File: config.mk
export PLATFORM = ihp-sg13g2
export DESIGN_NAME = program_loader
export DESIGN_NICKNAME = d
export VERILOG_FILES = /design/src/rtl/program_loader.sv
export SDC_FILE = /design/constraint.sdc
export NUM_CORES = 1
export LEC_CHECK = 0
export ABC_AREA = 1
export BUFFER_PORTS_ARGS = -buffer_cell sg13g2_buf_4
export CORE_MARGIN = 24
export CORE_UTILIZATION = 45
export CTS_CLUSTER_SIZE = 4
export DETAILED_ROUTE_END_ITERATION = 10
export PLACE_DENSITY = 0.69
export SLEW_MARGIN = 0
export SYNTH_ARGS = -nofsm -noshare
export SYNTH_HDL_FRONTEND = slang
export SYNTH_SLANG_ARGS = --single-unit
File: constraint.sdc
create_clock -name clk -period 1.4 [get_ports clk]
set_clock_uncertainty 0.15 [all_clocks]
set_input_delay 0.21 -clock clk [delete_from_list [all_inputs] [get_ports clk]]
set_output_delay 0.21 -clock clk [all_outputs]
set_load 0.05 [all_outputs]
File: src/rtl/program_loader.sv
// Boot-time program loader: packs a {LEN, HI, LO...} byte stream into
// 15-bit instructions and writes them to instruction memory.
// Optional trailing checksum byte: define PROGRAM_LOADER_CHECKSUM_EN.
module program_loader #(
    parameter int ADDR_W  = 8,
    parameter int INSTR_W = 15
) (
    input  logic               clk,
    input  logic               rst_n,
    input  logic               start,
    input  logic               in_valid,
    input  logic [7:0]         in_data,
    output logic               in_ready,
    output logic               im_we,
    output logic [ADDR_W-1:0]  im_addr,
    output logic [INSTR_W-1:0] im_wdata,
    output logic               cpu_hold,
    output logic               done,
    output logic               err
);

    typedef enum logic [2:0] {
        S_IDLE,
        S_LEN,
        S_HI,
        S_LO,
        S_WR,
`ifdef PROGRAM_LOADER_CHECKSUM_EN
        S_CHK,
`endif
        S_DONE,
        S_ERR
    } state_t;

    state_t               state_q, state_d;
    logic [ADDR_W-1:0]    addr_q, addr_d;
    logic [8:0]           count_q, count_d;
    logic [8:0]           n_q, n_d;
    logic [6:0]           op_q, op_d;
    logic [INSTR_W-1:0]   wdata_q, wdata_d;
    logic                 in_ready_q;
    logic                 im_we_q;
    logic                 cpu_hold_q;
    logic                 done_q;
    logic                 err_q;
    logic                 accept;
`ifdef PROGRAM_LOADER_CHECKSUM_EN
    logic [7:0]           sum_q, sum_d;
`endif

    assign accept   = in_valid & in_ready_q;
    assign in_ready = in_ready_q;
    assign im_we    = im_we_q;
    assign im_addr  = addr_q;
    assign im_wdata = wdata_q;
    assign cpu_hold = cpu_hold_q;
    assign done     = done_q;
    assign err      = err_q;

    // Next-state and datapath update for the load sequence
    always_comb begin
        state_d = state_q;
        addr_d  = addr_q;
        count_d = count_q;
        n_d     = n_q;
        op_d    = op_q;
        wdata_d = wdata_q;
`ifdef PROGRAM_LOADER_CHECKSUM_EN
        sum_d   = sum_q;
`endif
        unique case (state_q)
            S_IDLE, S_DONE, S_ERR: begin
                if (start) begin
                    state_d = S_LEN;
                    addr_d  = '0;
                    count_d = '0;
`ifdef PROGRAM_LOADER_CHECKSUM_EN
                    sum_d   = '0;
`endif
                end
            end
            S_LEN: begin
                if (accept) begin
                    n_d     = (in_data == 8'd0) ? 9'd256 : {1'b0, in_data};
                    state_d = S_HI;
`ifdef PROGRAM_LOADER_CHECKSUM_EN
                    sum_d   = sum_q + in_data;
`endif
                end
            end
            S_HI: begin
                if (accept) begin
                    if (in_data[7]) begin
                        state_d = S_ERR;
                    end else begin
                        op_d    = in_data[6:0];
                        state_d = S_LO;
`ifdef PROGRAM_LOADER_CHECKSUM_EN
                        sum_d   = sum_q + in_data;
`endif
                    end
                end
            end
            S_LO: begin
                if (accept) begin
                    wdata_d = INSTR_W'({op_q, in_data});
                    state_d = S_WR;
`ifdef PROGRAM_LOADER_CHECKSUM_EN
                    sum_d   = sum_q + in_data;
`endif
                end
            end
            S_WR: begin
                count_d = count_q + 9'd1;
                if (count_q + 9'd1 == n_q) begin
`ifdef PROGRAM_LOADER_CHECKSUM_EN
                    state_d = S_CHK;
`else
                    state_d = S_DONE;
`endif
                end else begin
                    addr_d  = addr_q + ADDR_W'(1);
                    state_d = S_HI;
                end
            end
`ifdef PROGRAM_LOADER_CHECKSUM_EN
            S_CHK: begin
                if (accept) begin
                    state_d = (in_data == sum_q) ? S_DONE : S_ERR;
                end
            end
`endif
            default: state_d = S_IDLE;
        endcase
    end

    // State register with outputs registered from the next state
    always_ff @(posedge clk or negedge rst_n) begin
        if (!rst_n) begin
            state_q    <= S_IDLE;
            addr_q     <= '0;
            count_q    <= '0;
            n_q        <= '0;
            op_q       <= '0;
            wdata_q    <= '0;
            in_ready_q <= 1'b0;
            im_we_q    <= 1'b0;
            cpu_hold_q <= 1'b1;
            done_q     <= 1'b0;
            err_q      <= 1'b0;
`ifdef PROGRAM_LOADER_CHECKSUM_EN
            sum_q      <= '0;
`endif
        end else begin
            state_q    <= state_d;
            addr_q     <= addr_d;
            count_q    <= count_d;
            n_q        <= n_d;
            op_q       <= op_d;
            wdata_q    <= wdata_d;
`ifdef PROGRAM_LOADER_CHECKSUM_EN
            sum_q      <= sum_d;
            in_ready_q <= (state_d == S_LEN) || (state_d == S_HI) ||
                          (state_d == S_LO)  || (state_d == S_CHK);
`else
            in_ready_q <= (state_d == S_LEN) || (state_d == S_HI) ||
                          (state_d == S_LO);
`endif
            im_we_q    <= (state_d == S_WR);
            cpu_hold_q <= (state_d != S_DONE);
            done_q     <= (state_d == S_DONE);
            err_q      <= (state_d == S_ERR);
        end
    end

endmodule

Word-level counts from Yosys, hierarchy flattened:

Cells that the tools add are included.

* flip-flop bits (word level): 56
* input port bits: 12
* output and inout port bits: 28
* logic and storage cells: 55

* add/sub/neg operators: 2
* eq/ne operators: 16
* mux-type cells: 13
* bitwise operators: 2
* reductions and logical operators: 11

Operator list (number)
* 3-bit == test (second input constant): 6
* 3-bit two-way mux: 6
* 9-bit two-way mux: 2
* 9-bit one-hot mux with 2 select lines: 1
* 8-bit two-way mux: 2
* 8-bit one-hot mux with 2 select lines: 1
* 3-bit one-hot mux with 5 select lines: 1
* 3-bit by 2-bit == test with 1-bit output (second input constant): 4
* 9-bit by 1-bit adder with 9-bit output (second input constant): 1
* 9-bit == test: 1
* 8-bit by 1-bit adder with 8-bit output (second input constant): 1
* 8-bit logical NOT: 1
* 3-bit by 1-bit == test with 1-bit output (second input constant): 2
* 2-bit AND reduction: 3
* 3-bit AND reduction: 2
* 2-bit inequality test (second input constant): 2
* 3-bit logical NOT: 1
* 3-bit inequality test (second input constant): 1
* 3-bit OR reduction: 1
* 1-bit logical OR: 2
* 2-bit nonzero test: 1
* 1-bit bitwise AND: 1
* 1-bit inverter: 1

Longest topological paths before layout:

Gate-level depths: netlist (run 1).

* depth after elaboration: 7
* depth in mapped cells: 17
* gate-level depth less buffers: 16

Least setup slack after synthesis (run 1):

No wires, ideal clock.

* kind: reg2reg
* from: reg addr_q[0], in the netlist im_addr[0]
* to: reg addr_q[7], in the netlist im_addr[7]
* arrival time: 1247 ps
* required time: 1132 ps
* path slack: -115 ps
* cell stages (with the launch flop): 17
* period minus slack after synthesis: 1515 ps
* path through: dfrbpq_1 > nand2_1 > inv_1 > nand2_1 > inv_1 > nand2_1 > inv_1 > nand2_1 > inv_1 > nand2_1 > inv_1 > nand2_1 > inv_1 > o21ai_1 > a21oi_1 > nand3_1 > nand2_1

* cells in the longest elaborated chain, start to end: 3

Ends and longest elaborated chain
* start, declared: line 36 `logic [ADDR_W-1:0] addr_q, addr_d;`
* start signal, assigned: line 156 `addr_q <= addr_d;`
* 8-bit by 1-bit adder with 8-bit output: line 122 `addr_d = addr_q + ADDR_W'(1);`
* 8-bit two-way mux: line 115 `if (count_q + 9'd1 == n_q) begin`
* 8-bit one-hot mux with 2 select lines: line 71 `unique case (state_q)`

Every way passes these cells. The select of a mux whose other input is x is not followed.
A chain may end at the register's enable or synchronous reset.

Final worst setup path (run 1):

* from: reg count_q[0]
* to: reg count_q[5]

* cells in the longest elaborated chain, start to end: 2

Ends and longest elaborated chain
* start, declared: line 37 `logic [8:0] count_q, count_d;`
* start signal, assigned: line 157 `count_q <= count_d;`
* 9-bit by 1-bit adder with 9-bit output: line 114 `count_d = count_q + 9'd1;`
* 9-bit one-hot mux with 2 select lines: line 71

Every way passes these cells.

==> summary.txt, run 1 <==
Period utilization: 116%
Post-synth top area share: 56.2%
Routed Antenna Nets: 0
Metal4 Wirelength: 129 µm
Post-route worst setup slack: -0.227 ns
Fillers: 557
Nets: 447
Layout area overhead: 28.8%
Residual DRC: 0
CP endpoint kind: flop
CTS sink cnt: 56
Fin util: 61.4%
Leading area contributor after synthesis: dfrbpq_1
Synth Instances: 320
Mapped Avg Cell Area: 15.3 µm²
Worst R2R Start: count_q[0]
Initial DRC Count: 144
DR pass1 iterations: 4
WL per Instance: 20.9 µm
Worst path arrival time: 1.59 ns
Seq/Total Area, Yosys: 56.2%
Slowest CP cell: dfrbpq_2
HP Class: primary input to flop
MaxCap Viol Count: 0
Register Area: 2750 µm²
N_taps: 0
Worst Hold Launch: in_data[5]
Clock-pin slew on the worst setup and hold paths: 0.05 ns
Fraction of final layout cells with drive strength greater than 1: 23.2%
Highest clock rate: 0.615 GHz
FF-to-FF path depth: 16
Worst rel slew slack: 90.8%
Cells along the critical path: nand2_2, nor3_2, buf_2, nand2_2, nand2_2, nand2_2, buf_1, buf_1, buf_1, buf_1, buf_1, buf_1, buf_1, buf_1, buf_2, o21ai_1
RSZ-0062 raised after global routing: true
Req. time, crit path: 1.36 ns
Num CTS Buffers: 9
Setup Slack @ Placement: -0.234 ns
Initial Utilization: 47.7%
Slew Limit Fails: 0
Top cells by area, synth: dfrbpq_1 56%, nand2_1 10%, nor2_1 5.2%
Total power: 5.63 mW
Placed instance count: 401
Crit path time final: 1.63 ns
Footprint of the multi-input gates: 1880 µm²
Final HPWL DP: 6900 µm
Vias per cell: 5.35
Final wirelength: 9210 µm
Most used cell, CP: buf_1
Vias: 2354
Max-fanout violation count: 0
CP Class: flop to flop
CP Max Fanout: 3
FF-to-FF setup slack: -0.23 ns
Row cnt: 26
Buffers on Ports: 39
Clock Latency Late Sink: 0.23 ns
Die X: 152 µm
Final hold slack: 0.0112 ns
Hold endpoint: op_q[5]
Post-Syn Area: 4880 µm²
Final setup violation count: 16
Overflow after GRT: 0
Clock Root Buffer: buf_4
Final-report hold violation count: 0
Power Density: 894 nW/µm²
Pin count of the biggest net entering global routing: 9
First-pass GRT wire length: 15000 µm
Core Area: 10200 µm²
CTS tree: built
Worst VDD drop: 13900 µV
Non-Filler Instances: 440
Worst-margin pin slew: 0.232 ns
Yosys Warn Count: 1
H-tree depth: 3
#FFs+latches synth: 56
Total global-route track usage: 5.56%
Antenna cells: 0
Die Ht: 152 µm
I/O Pins: 40
Die area: 23200 µm²
Metal3 Routed Length: 3780 µm
Failing checks: negative setup slack
Outcome: complete, but fails checks
Leakage: 281 nW
Syn_nets: 332
Clk buf depth: 2
Critical Path Max Stage Delay: 0.21 ns
Hold Crit Depth: 3
Placer Congestion: 0.485
Worst Setup Start Kind: flop
Reg-to-reg critical path endpoint: count_q[5]
Metal2 WL: 5300 µm
Synth cell types: 25
Vias in the first global route: 2479
Initial antenna violation count: 0
## cell usage after synthesis (all sizes together)
cell type,number
nand3,22
nor3,13
nand2b,4
o21ai,20
nand2,74
mux2,1
xor2,4
inv,45
xnor2,2
a21oi,25
nand4,3
and2,2
buf,8
dfrbpq,56
nor4,1
nor2b,3
nor2,37
## routing by layer
metal / global-route usage (%) / vias up / part of all wire, %
Metal4: 0.0967 / 0 / 1.4
Metal1: - / 1294 / -
Metal5: 0 / - / 0
Metal3: 8.24 / 24 / 41
Metal2: 14.6 / 1036 / 58
## worst max-delay path by stage
stage / startpoint / endpoint / slack, ns / cells past startpoint
after detailed placement: count_q[1] / cpu_hold / -0.23 / 16
after CTS: count_q[0] / done / -0.21 / 13
after global placement: count_q[1] / im_addr[7] / -0.20 / 16
after global routing: count_q[0] / im_addr[3] / -0.34 / 14
final: count_q[0] / count_q[5] / -0.23 / 16
after floorplan: count_q[0] / cpu_hold / -0.11 / 14
## flip-flops by register name, summed over array words and instances, names as in the netlist
signal	flops
im_wdata	15
count_q	9
n_q	9
im_addr	8
op_q	7
state_q	3
cpu_hold	1
done	1
err	1
im_we	1
in_ready	1
## cell usage in the layout (no fill, tap or decap)
| cell type | n |
|---|---|
| a21oi_1 | 24 |
| a21oi_2 | 1 |
| and2_1 | 2 |
| buf_1 | 56 |
| buf_2 | 13 |
| buf_4 | 51 |
| buf_8 | 2 |
| dfrbpq_1 | 50 |
| dfrbpq_2 | 6 |
| dlygate4sd3_1 | 6 |
| inv_1 | 43 |
| inv_2 | 2 |
| mux2_1 | 1 |
| nand2_1 | 58 |
| nand2_2 | 16 |
| nand2b_1 | 3 |
| nand2b_2 | 1 |
| nand3_1 | 22 |
| nand4_1 | 3 |
| nor2_1 | 33 |
| nor2_2 | 4 |
| nor2b_2 | 3 |
| nor3_1 | 10 |
| nor3_2 | 3 |
| nor4_1 | 1 |
| o21ai_1 | 20 |
| xnor2_1 | 2 |
| xor2_1 | 4 |
## through the flow
stage	TNS, ns	area [µm²]
finish	-3.12	6290
global route	-4.98	6290
CTS	-3.08	6230
global placement	-2.46	5810
floorplan	-0.977	4900
detailed placement	-3.07	5810
## worst max-delay path, delay by kind of cell (launching register included)
kind                   cells  cell delay [ns]
AOI/OAI and AO/OA          1             0.07
buffers and inverters     10             0.71
and+or+nand+nor            5             0.36
DFF                        1             0.21
## where the power goes
| part | switching [mW] | total [mW] | internal [mW] |
|---|---|---|---|
| logic | 1.17 | 1.90 | 0.724 |
| clock network | 0.338 | 0.631 | 0.293 |
| registers | 0.188 | 3.10 | 2.91 |
## final cells by class
cell class | count | share of cell area [%]
multi-input combinational | 211 | 29.9
inverter | 45 | 3.95
sequential | 56 | 43.8
timing repair buffer | 112 | 19.5
clock buffer | 16 | 2.88
## cell families after synthesis
| logic type | synth area share [%] |
|---|---|
| flops | 56.2 |
| buf+inv | 6.76 |
| compound gates | 8.36 |
| simple gates | 26.6 |
| xor+xnor | 1.78 |
| mux | 0.371 |
## timing repair
| action | 4_1_cts | 5_1_grt |
|---|---|---|
| pin swaps | 5 | 9 |
| endpoints found under the hold margin | 8 | 0 |
| gates resized for setup | 10 | 13 |
| gates cloned | 0 | 0 |
| setup buffers | 16 | 3 |
| setup endpoints to repair | 15 | 18 |
| hold buffers | 6 | 0 |
(Power assumes the default switching activity.)
==> run 2: changes to the inputs <==
Settings changed: ABC_AREA 1 to unset.
==> run 2 against run 1 <==
  * The flow still finishes with violations (negative setup slack)
  * Largest power group unchanged
  * First-iteration DRC count fell by 17%
  * Design area fell by 1.2%
  * Critical path type unchanged
  * Non-clock buffer count fell by 14
  * Utilization fell by 3.5 points
  * Combinational power rose by 9%
==> summary.txt, run 2 <==
Post-route worst setup slack: -0.104 ns (+0.123 ns)
CTS tree: built
Vias per cell: 6.13 (+15%)
Metal4 Wirelength: 117 µm (-9.3%)
Final HPWL DP: 6870 µm (-0.48%)
Worst Setup Start Kind: flop
Req. time, crit path: 1.37 ns (about the same)
Clk buf depth: 2 (unchanged)
Post-synthesis mux area share: 11.6% (+11 points)
Post-synthesis compound-gate area fraction: 10.6% (+2.2 points)
Buffers on Ports: 39 (unchanged)
Power Density: 947 nW/µm² (+5.8%)
Initial antenna violation count: 0 (unchanged)
N_taps: 0 (unchanged)
Slew Limit Fails: 0 (unchanged)
Post-synth top area share: 54.8% (-1.4 points)
Most frequent cells in the layout: 52 x dfrbpq_1, 50 x buf_4, 44 x buf_1
Worst R2R Start: count_q[2]
TNS Setup: -0.815 ns (+2.31 ns)
Reg-to-reg critical path endpoint: im_addr[3]
MaxCap Viol Count: 0 (unchanged)
Final setup violation count: 14 (-2)
Simple-Gate Fraction of Synth Area: 16.7% (-9.9 points)
Final-report hold violation count: 0 (unchanged)
FF-to-FF path depth: 8 (-8)
CTS sink cnt: 56 (unchanged)
Synth cell types: 30 (+20%)
Most common cell in the netlist: dfrbpq_1
Die area: 23600 µm² (+1.7%)
Vias: 2232 (-5.2%)
DR pass1 iterations: 4 (unchanged)
Core Area: 10700 µm² (+4.8%)
First-pass GRT wire length: 14600 µm (-2.5%)
Outcome: complete, but fails checks
Crit path time final: 1.50 ns (-0.123 ns)
I/O Pins: 40 (unchanged)
Switching portion of total power: 28.7% (-1.5 points)
Xor/xnor share of the synthesized area: 2.03% (+0.25 points)
P_sw: 1.69 mW (-0.74%)
Die Ht: 153 µm (+0.86%)
CP Class: flop to flop
H-tree depth: 3 (unchanged)
Worst rel slew slack: 88.7% (-2.1 points)
RSZ-0062 raised after global routing: true
Die X: 153 µm (+0.86%)
Metal3 Routed Length: 3670 µm (-3.1%)
Max-fanout violation count: 0 (unchanged)
Commonest non-fill, non-tap cell in the layout: dfrbpq_1
FF-to-FF setup slack: -0.10 ns (+0.12 ns)
Syn_nets: 274 (-17%)
Mapped Avg Cell Area: 19.1 µm² (+25%)
Layout area overhead: 24.1%
Period utilization: 107% (-8.8 points)
Synth Instances: 262 (-18%)
Clock Latency Late Sink: 0.24 ns (about the same)
Comb power frac: 35.2% (+1.4 points)
#FFs+latches synth: 56 (unchanged)
Fin util: 57.9% (-3.5 points)
Vias in the first global route: 2345 (-5.4%)
Worst Hold Launch: in_data[3]
Placer Congestion: 0.479 (-1.3%)
Overflow after GRT: 0 (unchanged)
CP endpoint kind: flop
Pin count of the biggest net entering global routing: 9 (unchanged)
Total power: 5.88 mW (+4.6%)
Worst-margin pin slew: 0.284 ns (+0.0518 ns)
Total global-route track usage: 5.37% (-0.19 points)
Leading area contributor after synthesis: dfrbpq_1
Yosys Warn Count: 1 (unchanged)
Antenna cells: 0 (unchanged)
Leakage: 324 nW (+15%)
Critical path origin: count_q[2]
Max reg flops: 15 (unchanged)
Num CTS Buffers: 9 (unchanged)
Fraction of final layout cells with drive strength greater than 1: 21.4% (-1.8 points)
Clk pwr share: 10.7% (-0.5 points)
Routed Antenna Nets: 0 (unchanged)
Row cnt: 27 (+3.8%)
Main combinational cell family by area after synthesis: simple AND/OR/NAND/NOR gates
Critical Path Max Stage Delay: 0.21 ns (about the same)
Highest clock rate: 0.665 GHz (+8.2%)
Primary FF master, synth: dfrbpq_1
Sequential power share: 54.1% (-0.9 points)
Metal2 WL: 5220 µm (-1.4%)
Internal Power: 4.19 mW (+6.9%)
Final hold slack: 0.0226 ns (+0.0114 ns)
Post-synth top cells: 56 x dfrbpq_1, 31 x mux2_1, 28 x nand2_1
Slowest CP cell: dfrbpq_2
Worst path arrival time: 1.47 ns (-0.12 ns)
Residual DRC: 0 (unchanged)
Cells along the critical path: and4_2, and4_2, mux2_1, a21oi_2, a21oi_2, buf_2, and3_1, o21ai_1
Setup crit end: im_addr[3]
WL per Instance: 24.7 µm (+18%)
Seq/Total Area, Yosys: 54.8% (-1.4 points)
Worst VDD drop: 7490 µV (-46%)
Clock Root Buffer: buf_4
Clock-pin slew on the worst setup and hold paths: 0.05 ns (about the same)
Final wirelength: 9000 µm (-2.2%)
Top cells by area, synth: dfrbpq_1 55%, mux2_1 11%, o21ai_1 4.5%
Initial Utilization: 46.7% (-1.0 points)
HP Class: primary input to flop
Initial DRC Count: 119 (-17%)
Failing checks: negative setup slack
Nets: 371 (-17%)
Post-Syn Area: 5010 µm² (+2.5%)
CP Max Fanout: 6 (+3)
==> run 2: cell types whose count changed in the layout (fill, tap and decap cells not counted), moves of 6 or more <==
cell,change
a21oi_1,-15
a22oi_1,+9
buf_1,-12
inv_1,-33
mux2_1,+30
nand2_1,-33
nand2_2,-13
nand3_1,-8
nor2_1,-20
nor3_1,-6
nor4_1,+6
==> run 2: worst min-delay path by stage <==
| stage | to | slack [ns] | cells past startpoint |
|---|---|---|---|
| 2_1_floorplan | count_q[8] | 0.13 | 1 |
| 3_3_place_gp | n_q[8] | 0.15 | 2 |
| 3_5_place_dp | n_q[8] | 0.15 | 2 |
| 4_1_cts | im_wdata[0] | 0.009 | 2 |
| 5_1_grt | op_q[3] | 0.002 | 2 |
| 6_report | op_q[3] | 0.02 | 2 |
==> run 2: layout make-up <==
class / instances / area, µm²
multi-input cells: 184 / 2060
flip-flops and latches: 56 / 2750
clock buffers: 16 / 181
inverters: 10 / 54.4
fillers: 569 / 4510
repair buffers: 98 / 1170
==> run 2: cells by family (layout without fill, tap and decap cells) <==
family / Yosys count / count (layout)
simple gates: 93 / 93
flops: 56 / 56
compound gates: 52 / 52
mux: 32 / 32
buf+inv: 22 / 124
xor+xnor: 7 / 7
==> run 2: per-layer routing <==
| layer | share of wire (%) | global-route usage [%] | vias up |
|---|---|---|---|
| Metal4 | 1.3 | 0 | 0 |
| Metal1 | - | - | 1179 |
| Metal3 | 41 | 7.79 | 31 |
| Metal2 | 58 | 14.5 | 1022 |
| Metal5 | 0 | 0 | - |
==> run 2: per-stage QoR <==
stage               instances  setup WS (ns)  instance area, µm²
floorplan                 262         -0.125                5010
global placement          339         -0.106                5900
detailed placement        339         -0.157                5900
CTS                       359         -0.102                6140
global route              364         -0.202                6210
finish                    364         -0.104                6210
==> run 2: repair_timing <==
action                                  CTS  global route
hold buffers                              1             4
endpoints found under the hold margin     1             6
setup buffers                            15             1
pin swaps                                10             2
resized for setup                         6             1
endpoints found under the setup margin   14            14
==> run 2: critical path, delay by kind of cell (launching register included) <==
kind | cells | cell delay (ns)
buffers and inverters | 1 | 0.11
AND/OR/NAND/NOR | 3 | 0.47
flip-flops | 1 | 0.21
multiplexers | 1 | 0.18
AO/OA/AOI/OAI | 3 | 0.25
==> run 2: power groups by stage <==
stage / combinational, mW / sequential (mW) / clock, mW
after CTS: 2.07 / 3.19 / 0.653
after global routing: 2.23 / 3.23 / 0.709
final: 2.07 / 3.18 / 0.631
after detailed placement: 2.03 / 3.21 / 0
after floorplan: 0.935 / 3.58 / 0
after global placement: 2.01 / 3.20 / 0
==> run 3: changes to the inputs <==
Settings changed: BUFFER_PORTS_ARGS -buffer_cell sg13g2_buf_4 to unset, DONT_BUFFER_PORTS set to 1, PLACE_DENSITY 0.69 to unset, REMOVE_ABC_BUFFERS set to 1.
==> run 3 against run 2 <==
  * The run ends with negative hold slack, negative setup slack unresolved
  * Worst setup slack got worse by 0.033 ns
  * Maximum frequency shrank 2.1%
  * Register-to-register slack lost 0.03 ns
  * Sequential share of layout area increased by 4.4 points
  * Count of clock-buffer cells in the layout decreased by 7
  * Combinational power decreased by 35%
  * Final cell count down 10%
  * Critical path depth rose by 1
  * Utilization decreased by 5.2 points
==> summary.txt, run 3 (synthesis results as in run 2) <==
Outcome: complete, but fails checks
Failing checks: negative hold slack, negative setup slack
CTS tree: built
Initial DRC Count: 61 (-49%)
Hold_buf cts: 8 (+7)
Placement Cell Area: 5270 µm² (-11%)
Most frequent cells in the layout: 52 x dfrbpq_1, 45 x buf_1, 31 x mux2_1
Clock Latency Late Sink: 0.23 ns (about the same)
TNS Setup: -1.22 ns (-0.410 ns)
RSZ-0062 raised after global routing: true
Metal2 WL: 4810 µm (-7.8%)
N_taps: 0 (unchanged)
Total global-route track usage: 5.07% (-0.29 points)
Fin util: 52.7% (-5.2 points)
Pin count of the biggest net entering global routing: 57 (+48)
CTS sink cnt: 56 (unchanged)
Clock Root Buffer: buf_4
Power Density: 971 nW/µm² (+2.6%)
Row cnt: 27 (unchanged)
Post-route worst setup slack: -0.136 ns (-0.0326 ns)
Setup Slack @ Placement: -0.161 ns (-0.00410 ns)
Final wirelength: 8600 µm (-4.5%)
Nets: 340 (-8.4%)
Buffers on Ports: 0 (-100%)
Vias per cell: 6.38 (+4.1%)
Worst rel slew slack: 89.1% (+0.38 points)
Worst path arrival time: 1.49 ns (+0.02 ns)
Max reg flops: 15 (unchanged)
Core Area: 10700 µm² (unchanged)
Max-fanout violation count: 0 (unchanged)
Num CTS Buffers: 9 (unchanged)
Slew Limit Fails: 0 (unchanged)
MaxCap Viol Count: 0 (unchanged)
CP Class: flop to flop
Worst-margin pin slew: 0.274 ns (-0.00944 ns)
HP Class: primary input to async pin
Post-layout instance area: 5660 µm² (-9.0%)
Antenna cells: 0 (unchanged)
Residual DRC: 0 (unchanged)
Initial Utilization: 46.7% (unchanged)
Vias in the first global route: 2183 (-6.9%)
H-tree depth: 3 (unchanged)
Vias: 2081 (-6.8%)
Metal4 Wirelength: 229 µm (+96%)
Die X: 153 µm (unchanged)
FF-to-FF path depth: 9 (+1)
Final HPWL DP: 6120 µm (-11%)
Final-report hold violation count: 56 (+56)
Leakage: 349 nW (+7.8%)
Req. time, crit path: 1.36 ns (about the same)
Metal3 Routed Length: 3560 µm (-2.9%)
Clock-pin slew on the worst setup and hold paths: 0.05 ns (about the same)
Clk buf depth: 2 (unchanged)
FF-to-FF setup slack: -0.14 ns (-0.03 ns)
Setup crit end: in_ready
Worst R2R Start: count_q[2]
Fraction of final layout cells with drive strength greater than 1: 11.3% (-10 points)
Commonest non-fill, non-tap cell in the layout: dfrbpq_1
Final setup violation count: 14 (unchanged)
Final hold slack: -0.0739 ns (-0.0964 ns)
Reg-to-reg critical path endpoint: in_ready
Worst VDD drop: 9510 µV (+27%)
Total power: 5.49 mW (-6.6%)
Routed Antenna Nets: 0 (unchanged)
I/O Pins: 40 (unchanged)
Highest clock rate: 0.651 GHz (-2.1%)
Die area: 23600 µm² (unchanged)
Non-Filler Instances: 326 (-10%)
Placed instance count: 301 (-11%)
Overflow after GRT: 0 (unchanged)
DR pass1 iterations: 4 (unchanged)
Period utilization: 110% (+2.3 points)
WL per Instance: 26.4 µm (+6.7%)
Placer Congestion: 0.474 (-1.1%)
Initial antenna violation count: 0 (unchanged)
CP endpoint kind: flop
Crit path time final: 1.54 ns (+0.0326 ns)
Critical path origin: count_q[2]
Layout area overhead: 12.9%
First-pass GRT wire length: 13800 µm (-5.2%)
Worst Setup Start Kind: flop
Die Ht: 153 µm (unchanged)
CP Max Fanout: 5 (-1)
run 3: changes by cell type in the layout (fill, tap and decap cells not counted):
cell           delta
buf_4            -40
a21oi_2           +1
buf_8             -2
buf_1             +1
a21oi_1           -1
nand2_2           -1
nand2_1           +1
dlygate4sd3_1     +3
nor4_1            -1
nor4_2            +1
run 3: critical path: stages (launching register included):
cell,delay (ns)
dfrbpq_2,0.21
and4_2,0.19
and4_2,0.18
mux2_1,0.17
a21oi_2,0.10
buf_1,0.09
nand3_1,0.11
buf_2,0.13
nand2_2,0.04
a221oi_1,0.04
run 3: how the worst min path moves through the flow:
| stage | startpoint | end | slack [ns] | cells after the start |
|---|---|---|---|---|
| 6_report | rst_n | im_wdata[11] | -0.07 | 0 |
| 5_1_grt | rst_n | in_ready | -0.08 | 0 |
| 4_1_cts | rst_n | im_wdata[11] | -0.05 | 0 |
| 3_5_place_dp | op_q[2] | im_wdata[10] | 0.16 | 1 |
| 3_3_place_gp | state_q[1] | state_q[1] | 0.15 | 1 |
| 2_1_floorplan | count_q[8] | count_q[8] | 0.13 | 1 |
run 3: layer usage:
| metal | vias up | GRT usage, % | share of wire (%) |
|---|---|---|---|
| Metal1 | 1106 | - | - |
| Metal2 | 934 | 13.5 | 56 |
| Metal3 | 41 | 7.50 | 41 |
| Metal4 | 0 | 0 | 2.7 |
| Metal5 | - | 0 | 0 |
run 3: final cells by class:
class	instances	area, µm²
multi-input combinational	184	2070
inverter	10	54.4
fill	586	5070
timing repair buffer	67	648
clock buffer	9	131
sequential	56	2750
run 3: report_power, final:
group	switching, mW	internal (mW)
Combinational	0.642	0.697
Clock	0.332	0.238
Sequential	0.630	2.95
run 3: what timing repair did:
action	CTS	global route
resized for setup	8	4
setup buffers	5	4
pin swaps	13	9
setup endpoints to repair	14	14
endpoints found under the hold margin	81	56
